===== config.mk =====
export PLATFORM = asap7
export DESIGN_NAME = four_phase_sequencer
export DESIGN_NICKNAME = d
export VERILOG_FILES = /design/src/rtl/four_phase_sequencer.sv
export SDC_FILE = /design/constraint.sdc
export NUM_CORES = 1
export LEC_CHECK = 0
export BUFFER_PORTS_ARGS = -buffer_cell BUFx2_ASAP7_75t_R
export CAP_MARGIN = 20
export CELL_PAD_IN_SITES_DETAIL_PLACEMENT = 1
export CELL_PAD_IN_SITES_GLOBAL_PLACEMENT = 1
export CORE_ASPECT_RATIO = 1.4
export CORE_MARGIN = 2
export CORE_UTILIZATION = 40
export CORNER = TC
export CTS_BUF_LIST = BUFx16f_ASAP7_75t_R
export CTS_CLUSTER_SIZE = 14
export DETAILED_ROUTE_END_ITERATION = 8
export PLACE_DENSITY_LB_ADDON = 0.2
export SLEW_MARGIN = 10
export SYNTH_ARGS = -nofsm -noshare
export SYNTH_HDL_FRONTEND = slang
export SYNTH_SLANG_ARGS = --single-unit

===== constraint.sdc =====
# times in ps, capacitances in fF
create_clock -name CLK -period 440 [get_ports CLK]
set_input_delay 88 -clock CLK [delete_from_list [all_inputs] [get_ports CLK]]
set_output_delay 88 -clock CLK [all_outputs]
set_load 2 [all_outputs]

===== src/rtl/four_phase_sequencer.sv =====
// Four-phase clock sequencer: drives one-hot phase pulses p0..p3 with a
// programmable pulse width and inter-phase gap, in burst or free-run mode.
module four_phase_sequencer #(
    parameter int unsigned WIDTH_W = 8,
    parameter int unsigned CNT_W   = 16
) (
    input  logic               CLK,
    input  logic               RST_N,
    input  logic               start,
    input  logic               stop,
    input  logic               mode_burst,
    input  logic [CNT_W-1:0]   burst_len,
    input  logic [WIDTH_W-1:0] ph_width,
    input  logic [WIDTH_W-1:0] gap_len,
    output logic               p0,
    output logic               p1,
    output logic               p2,
    output logic               p3,
    output logic               busy,
    output logic               done,
    output logic [CNT_W-1:0]   cycle_cnt
);

    localparam logic [WIDTH_W-1:0] W_ONE = WIDTH_W'(1);
    localparam logic [CNT_W-1:0]   C_ONE = CNT_W'(1);

    typedef enum logic [1:0] {
        IDLE,
        PHASE,
        GAP
    } state_t;

    state_t             state;
    logic [1:0]         idx;
    logic [WIDTH_W-1:0] cnt;
    logic [WIDTH_W-1:0] width_sh;
    logic [WIDTH_W-1:0] gap_sh;
    logic [CNT_W-1:0]   burst_sh;
    logic               mode_sh;
    logic               stop_lat;
    logic [3:0]         phase_q;

    logic [WIDTH_W-1:0] width_in;
    logic [CNT_W-1:0]   burst_in;
    logic [CNT_W-1:0]   cnt_next;
    logic               cycle_end;
    logic               finish;

    function automatic logic [3:0] onehot(input logic [1:0] k);
        logic [3:0] v;
        v = '0;
        case (k)
            2'd0:    v = 4'b0001;
            2'd1:    v = 4'b0010;
            2'd2:    v = 4'b0100;
            default: v = 4'b1000;
        endcase
        return v;
    endfunction

    // Effective config values and cycle-end / termination decode
    always_comb begin
        width_in  = (ph_width == '0) ? W_ONE : ph_width;
        burst_in  = (burst_len == '0) ? C_ONE : burst_len;
        cnt_next  = cycle_cnt + C_ONE;
        cycle_end = (state != IDLE) && (cnt == '0) && (idx == 2'd3) &&
                    ((state == GAP) || (gap_sh == '0));
        // A stop arriving in the cycle-end cycle itself still terminates here
        finish    = (mode_sh && (cnt_next == burst_sh)) || stop_lat || stop;
    end

    // Sequencer FSM with registered phase, busy, done and cycle count outputs
    always_ff @(posedge CLK or negedge RST_N) begin
        if (!RST_N) begin
            state     <= IDLE;
            idx       <= '0;
            cnt       <= '0;
            width_sh  <= W_ONE;
            gap_sh    <= '0;
            burst_sh  <= C_ONE;
            mode_sh   <= 1'b0;
            stop_lat  <= 1'b0;
            phase_q   <= '0;
            busy      <= 1'b0;
            done      <= 1'b0;
            cycle_cnt <= '0;
        end else begin
            done <= 1'b0;
            case (state)
                IDLE: begin
                    if (start) begin
                        width_sh  <= width_in;
                        gap_sh    <= gap_len;
                        burst_sh  <= burst_in;
                        mode_sh   <= mode_burst;
                        stop_lat  <= 1'b0;
                        state     <= PHASE;
                        idx       <= 2'd0;
                        cnt       <= width_in - W_ONE;
                        phase_q   <= 4'b0001;
                        busy      <= 1'b1;
                        cycle_cnt <= '0;
                    end
                end
                PHASE, GAP: begin
                    if (stop) begin
                        stop_lat <= 1'b1;
                    end
                    if (cycle_end) begin
                        cycle_cnt <= cnt_next;
                        if (finish) begin
                            state    <= IDLE;
                            idx      <= 2'd0;
                            busy     <= 1'b0;
                            done     <= 1'b1;
                            phase_q  <= '0;
                            stop_lat <= 1'b0;
                        end else begin
                            state   <= PHASE;
                            idx     <= 2'd0;
                            cnt     <= width_sh - W_ONE;
                            phase_q <= 4'b0001;
                        end
                    end else if (cnt != '0) begin
                        cnt <= cnt - W_ONE;
                    end else if ((state == PHASE) && (gap_sh != '0)) begin
                        state   <= GAP;
                        cnt     <= gap_sh - W_ONE;
                        phase_q <= '0;
                    end else begin
                        state   <= PHASE;
                        idx     <= idx + 2'd1;
                        cnt     <= width_sh - W_ONE;
                        phase_q <= onehot(idx + 2'd1);
                    end
                end
                default: begin
                    state   <= IDLE;
                    phase_q <= '0;
                    busy    <= 1'b0;
                end
            endcase
        end
    end

    assign p0 = phase_q[0];
    assign p1 = phase_q[1];
    assign p2 = phase_q[2];
    assign p3 = phase_q[3];

endmodule


==> flow_summary.json, run 1 <==
{
  "max-clock-path-buffers": 2,
  "critical_path_arrival_ps": 453,
  "route.detailed.vias_per_inst": 6.76,
  "hold_slack_ps": 57.6,
  "grt_start_max_net_pins": 62,
  "multi_input_area_sq_um": 36.5,
  "antenna_cells": 0,
  "row_count": 55,
  "final_net_count": 650,
  "ioPinCount": 59,
  "rsz0062_at_grt": "false",
  "hold_path.class": "flip-flop to flip-flop",
  "post-synth-top-area-cell": "DFFASRHQNx1_ASAP7_75t_R",
  "die_area_sq_um": 286,
  "power.density_cell_area_nw_per_um2": 4810,
  "crit_type": "flip-flop to flip-flop",
  "proportion_of_layout_cells_with_a_drive_suffix_above_1": 0.324,
  "fillCellCount": 1084,
  "drv_slew": 0,
  "placeableCoreArea_sq_um": 160,
  "startpoint_of_the_worst_hold_path": "busy",
  "worst-endpoint-required_ps": 467,
  "crit_path_max_incr_delay_ps": 69,
  "timing.max_cap.violations": 0,
  "worst_slew_pin_slew_ps": 183,
  "setup_total_negative_slack_ps": 0,
  "die-height_um": 19.2,
  "die_width_um": 14.9,
  "grt.overflow.total": 0,
  "timing.final.setup_violations": 0,
  "detail_route.first_pass.iterations": 3,
  "first_iter_violations": 162,
  "initial_utilization": 0.413,
  "synthDistinctLibCells": 36,
  "h_tree_depth": 3,
  "worst_reg2reg_path_length_in_cells": 8,
  "clock_skew_ps": 4.49,
  "startpoint": "cycle_cnt[4]",
  "tritoncts_clock_tree": "built",
  "worst_setup_hold_path_clk_slew_ps": 11,
  "period_utilization": 0.969,
  "clock_latency_ps": 48,
  "grt_pass1_wl_mm": 2.52,
  "reg2reg_from": "cycle_cnt[4]",
  "share_of_flip_flops_with_an_asynchronous_set_or_reset_after_synthesis": 1.00,
  "via_count_of_the_first_global_routing_pass": 4820,
  "layout_area_growth_over_synthesis_pct": 20.6,
  "maxSlewHeadroom": 0.429,
  "synth_seq_cells": 68,
  "dp.final_hpwl_mm": 1.23,
  "crit_end": "cnt[1]",
  "share_of_synthesized_area_occupied_by_flip_flops_and_latches": 0.389,
  "period_minus_slack_ps": 426,
  "synth_area_per_cell_sq_um": 0.138,
  "timing.hold.worst_path_depth": 1,
  "ys_dominant_reg_cell": "DFFASRHQNx1_ASAP7_75t_R",
  "postRouteWirelength_mm": 1.58,
  "timing.critical_path.from_type": "flip-flop",
  "dr_drc_count": 0,
  "wl_per_cell_um": 2.17,
  "synthesis.yosys.warnings": 1,
  "irDropWorstVdd_v": 0.00212,
  "ctsRootBufferMaster": "BUFx16f_ASAP7_75t_R",
  "critPathSlowestCell": "OR5x1_ASAP7_75t_R",
  "final-hold-violation-count": 0,
  "post_synth_inst_count": 480,
  "run_status": "complete, no violations",
  "cts_made_buffers": 9,
  "io_buf_count": 58,
  "groute.usage.overall": 0.0672,
  "cts_post_setup_buffers_inserted": 0,
  "vias": 4922,
  "ys_top_cells_by_area": "DFFASRHQNx1_ASAP7_75t_R 39%, AO21x1_ASAP7_75t_R 9.0%, NOR2x1_ASAP7_75t_R 5.9%, XNOR2x2_ASAP7_75t_R 5.8%, OAI21x1_ASAP7_75t_R 3.3%",
  "gp_congestion": 0.551,
  "fmaxAchievable_mhz": 2350,
  "power_leakage_nw": 73.8,
  "path_cells": "OR5x1 > OR3x2 > OR3x1 > AO32x1 > AO21x1 > AO32x2 > OAI21x1 > AO221x1",
  "timing.critical_path.to_type": "flip-flop",
  "drtAntennaViolNets": 0,
  "reg2reg_slack_ps": 14,
  "rr_endpoint": "cnt[1]",
  "clock_net_sink_count": 68,
  "regArea_sq_um": 25.8,
  "mappedNetlistArea_sq_um": 66.2,
  "worst-path-max-fanout": 11,
  "layout.cells.most_common_list": "68 x AO21x1_ASAP7_75t_R, 68 x DFFASRHQNx1_ASAP7_75t_R, 68 x TIEHIx1_ASAP7_75t_R",
  "synth_top_area_share": 0.389
}
where the power goes:
group                   switching, mW  total [mW]  internal (mW)
sequential     0.00000000000000000343       0.134          0.134
clock                          0.0859       0.230          0.144
combinational                  0.0128      0.0195        0.00664
layout make-up:
type,count,area share
timing repair buffer,81,0.0796
tie,68,0.0372
sequential,68,0.323
clock buffer,9,0.0362
multi-input combinational,345,0.457
tap,110,0.0402
clock inverter,7,0.00548
inverter,40,0.0219
critical path, delay by kind of cell, from the launching register on:
family / cells / cell delay [ps]
AND/OR/NAND/NOR: 3 / 158
AO/OA/AOI/OAI: 5 / 182
flip-flops: 1 / 60
state kept, by name, indices dropped and copies added, names as in the netlist:
signal,count
burst_sh,16
mode_sh,1
state,2
done,1
phase_q,4
gap_sh,8
cycle_cnt,16
cnt,8
width_sh,8
stop_lat,1
idx,2
busy,1
routing by layer:
| layer | share of wire | GRT usage | routed length [um] | vias up |
|---|---|---|---|---|
| M6 | 0 | 0 | 0 | 0 |
| M2 | 0.36 | 0.131 | 562 | 2792 |
| M1 | - | - | - | 1878 |
| M3 | 0.55 | 0.156 | 871 | 203 |
| M7 | 0 | 0 | 0 | - |
| M4 | 0.056 | 0.0163 | 89 | 49 |
| M5 | 0.035 | 0.0196 | 56 | 0 |
worst min-delay path by stage:
stage / endpoint / slack, ps
2_1_floorplan: busy / 55
3_3_place_gp: phase_q[0] / 58
3_5_place_dp: busy / 59
4_1_cts: busy / 58
5_1_grt: gap_sh[1] / 60
6_report: busy / 58
logic make-up (layout without fill, tap and decap cells):
kind of cell | count (synthesis) | in the layout | synth area share
AOI/OAI and AO/OA | 155 | 155 | 0.249
and+or+nand+nor | 155 | 155 | 0.217
DFF | 68 | 68 | 0.389
buffers and inverters | 66 | 137 | 0.0597
xor gates and xnor gates | 34 | 34 | 0.0823
adders and majority gates | 1 | 1 | 0.00198
other | 1 | 68 | 0.000661
through the flow:
stage	utilization	instances	power, mW	setup slack [ps]	instance area [sq um]
2_1_floorplan	-	547	0.144	24.7	69.2
3_3_place_gp	0.477	712	0.156	9.36	76.5
4_1_cts	0.498	728	0.385	0.350	79.8
6_report	0.498	728	0.384	13.6	79.9
5_1_grt	0.498	728	0.393	3.14	79.9
3_5_place_dp	0.477	712	0.156	5.12	76.5
Yosys cell counts (10+ instances only):
| master | number |
|---|---|
| AND3x1_ASAP7_75t_R | 17 |
| AO21x1_ASAP7_75t_R | 68 |
| XOR2x2_ASAP7_75t_R | 10 |
| AOI21x1_ASAP7_75t_R | 11 |
| AO32x1_ASAP7_75t_R | 10 |
| INVx1_ASAP7_75t_R | 40 |
| XNOR2x2_ASAP7_75t_R | 24 |
| NAND2x1_ASAP7_75t_R | 17 |
| BUFx2_ASAP7_75t_R | 21 |
| DFFASRHQNx1_ASAP7_75t_R | 68 |
| NOR2x1_ASAP7_75t_R | 45 |
| OAI21x1_ASAP7_75t_R | 19 |
| OA21x2_ASAP7_75t_R | 20 |
| OR3x1_ASAP7_75t_R | 15 |
| OR2x2_ASAP7_75t_R | 11 |
| AND2x2_ASAP7_75t_R | 20 |
timing repair:
| item | in CTS | in global routing |
|---|---|---|
| endpoints found under the setup margin | 0 | 6 |
| hold buffers | 0 | 0 |
| gates resized for setup | 0 | 1 |
No activity file was read; power rests on OpenSTA's default activity.
==> run 2: changes to the inputs <==
ABC_CLOCK_PERIOD_IN_PS = 420   (was not set)
clock period = 420 ps   (was 440 ps; I/O delays follow)
==> run 2 against run 1 <==
Flip-flop and latch count unchanged. Critical path type unchanged. Worst setup slack worse by 12 ps. Utilization rose by 0.81 points. Die area did not move. Worst hold slack got worse by 0.14 ps. Final cell count rose by 1.5%. Sequential power rose by 5%. Clock skew down 0.39 ps. Non-clock buffer count increased by 12. Maximum frequency up 1.9%. Sequential share of layout area shrank 0.52 points.
==> flow_summary.json, run 2 (same netlist as run 1, synthesis figures left out) <==
{
  "run_status": "complete, no violations",
  "detail_route.first_pass.iterations": 4,
  "route.detailed.vias_per_inst": 6.71,
  "grt_start_max_net_pins": 62,
  "pre_cts_ws_ps": 3.98,
  "cp.buffers_inverters": 3,
  "postRouteWirelength_mm": 1.60,
  "timing.max_cap.violations": 0,
  "power.switching_uw": 103,
  "proportion_of_layout_cells_with_a_drive_suffix_above_1": 0.337,
  "worst-endpoint-required_ps": 447,
  "layout.cells.most_common_list": "68 x AO21x1_ASAP7_75t_R, 68 x DFFASRHQNx1_ASAP7_75t_R, 68 x TIEHIx1_ASAP7_75t_R",
  "power.density_cell_area_nw_per_um2": 4950,
  "drtAntennaViolNets": 0,
  "drv_slew": 0,
  "timing.critical_path.to_type": "flip-flop",
  "design_area_sq_um": 81.2,
  "worst_slew_pin_slew_ps": 183,
  "kind_of_cell_adding_the_most_delay_to_the_critical_path": "simple AND/OR/NAND/NOR gates",
  "timing.final.setup_violations": 0,
  "pwr-share-seq": 0.351,
  "path_cells": "OR5x1 > BUFx3 > XNOR2x2 > OA21x2 > AND5x2 > AND3x1 > AO32x1 > BUFx6f > OAI21x1 > BUFx3 > AOI21x1",
  "reg2reg_slack_ps": 1,
  "ctsRootBufferMaster": "BUFx16f_ASAP7_75t_R",
  "row_count": 55,
  "period_minus_slack_ps": 419,
  "cts_made_buffers": 9,
  "gp_congestion": 0.562,
  "via_count_of_the_first_global_routing_pass": 4826,
  "pwr-share-comb": 0.051,
  "max-clock-path-buffers": 2,
  "dr_drc_count": 0,
  "vias": 4962,
  "p_sw_frac": 0.256,
  "regArea_sq_um": 25.8,
  "startpoint": "cycle_cnt[4]",
  "reg_top3": "burst_sh (16), cycle_cnt (16)",
  "cpMostUsedCell": "BUFx3_ASAP7_75t_R",
  "io_buf_count": 58,
  "power.share.clock": 0.598,
  "die-height_um": 19.2,
  "antenna_cells": 0,
  "clock_latency_ps": 48,
  "fmaxAchievable_mhz": 2390,
  "grt.overflow.total": 0,
  "placeableCoreArea_sq_um": 160,
  "ioPinCount": 59,
  "period_utilization": 0.997,
  "crit_path_max_incr_delay_ps": 68,
  "groute.usage.overall": 0.0667,
  "grt_pass1_wl_mm": 2.49,
  "worst-path-max-fanout": 7,
  "power_leakage_nw": 76.7,
  "maxSlewHeadroom": 0.427,
  "worst_setup_hold_path_clk_slew_ps": 11,
  "dp.final_hpwl_mm": 1.23,
  "fillCellCount": 1104,
  "irDropWorstVdd_v": 0.00224,
  "tritoncts_clock_tree": "built",
  "wl_per_cell_um": 2.17,
  "first_iter_violations": 156,
  "final_core_util": 0.506,
  "fin_ws_ps": 1.44,
  "rsz0062_at_grt": "true",
  "initial_utilization": 0.413,
  "reg2reg_from": "cycle_cnt[4]",
  "h_tree_depth": 3,
  "die_area_sq_um": 286,
  "clock_net_sink_count": 68,
  "hold_path.class": "input pin to flip-flop",
  "layout_area_growth_over_synthesis_pct": 22.5,
  "clock_skew_ps": 4.10,
  "final-hold-violation-count": 0,
  "final_net_count": 662,
  "multi_input_area_sq_um": 36.6,
  "setup_total_negative_slack_ps": 0,
  "critPathSlowestCell": "OR5x1_ASAP7_75t_R",
  "power.internal_uw": 299,
  "critical_path_arrival_ps": 445,
  "power.total_uw": 402,
  "startpoint_of_the_worst_hold_path": "gap_len[4]",
  "dp_area_sq_um": 76.8,
  "crit_type": "flip-flop to flip-flop",
  "die_width_um": 14.9,
  "timing.critical_path.from_type": "flip-flop"
}
[run 2: what timing repair did]
| item | in CTS | in global routing |
|---|---|---|
| gates resized for setup | 0 | 3 |
| hold buffers | 0 | 0 |
| setup endpoints to repair | 0 | 4 |
| setup buffers | 0 | 9 |
[run 2: power groups by stage]
stage	clock network [mW]	logic (mW)	registers [mW]
CTS	0.242	0.0204	0.141
finish	0.241	0.0204	0.141
global placement	0	0.0202	0.144
detailed placement	0	0.0203	0.144
floorplan	0	0.00736	0.144
global route	0.250	0.0219	0.141
[run 2: final timing paths]
path                                      to  cells after the start
worst max register to register        cnt[7]                     11
worst min register to register          busy                      1
worst min-delay path               gap_sh[4]                      2
worst max-delay path                  cnt[7]                     11
max in group asynchronous        burst_sh[8]                      2
min in group asynchronous       burst_sh[12]                      1
[run 2: area by class of cell]
type,instances,share of cell area
Inverter,40,0.0216
Clock inverter,6,0.00503
Tie cell,68,0.0367
Clock buffer,9,0.0356
Sequential cell,68,0.318
Timing Repair Buffer,93,0.0927
Multi-Input combinational cell,345,0.451
Tap cell,110,0.0395
[run 2: layer usage]
metal / vias up / global-route usage / wire length (um)
M7: - / 0 / 0
M6: 0 / 0 / 0
M5: 0 / 0.0217 / 63
M4: 53 / 0.0162 / 88
M3: 186 / 0.157 / 904
M2: 2822 / 0.126 / 547
M1: 1901 / - / -
[run 2: per-stage QoR]
step / cells / hold slack, ps
2_1_floorplan: 547 / 55.1
3_3_place_gp: 715 / 58.4
3_5_place_dp: 715 / 58.4
4_1_cts: 730 / 54.2
5_1_grt: 739 / 55.5
6_report: 739 / 57.4
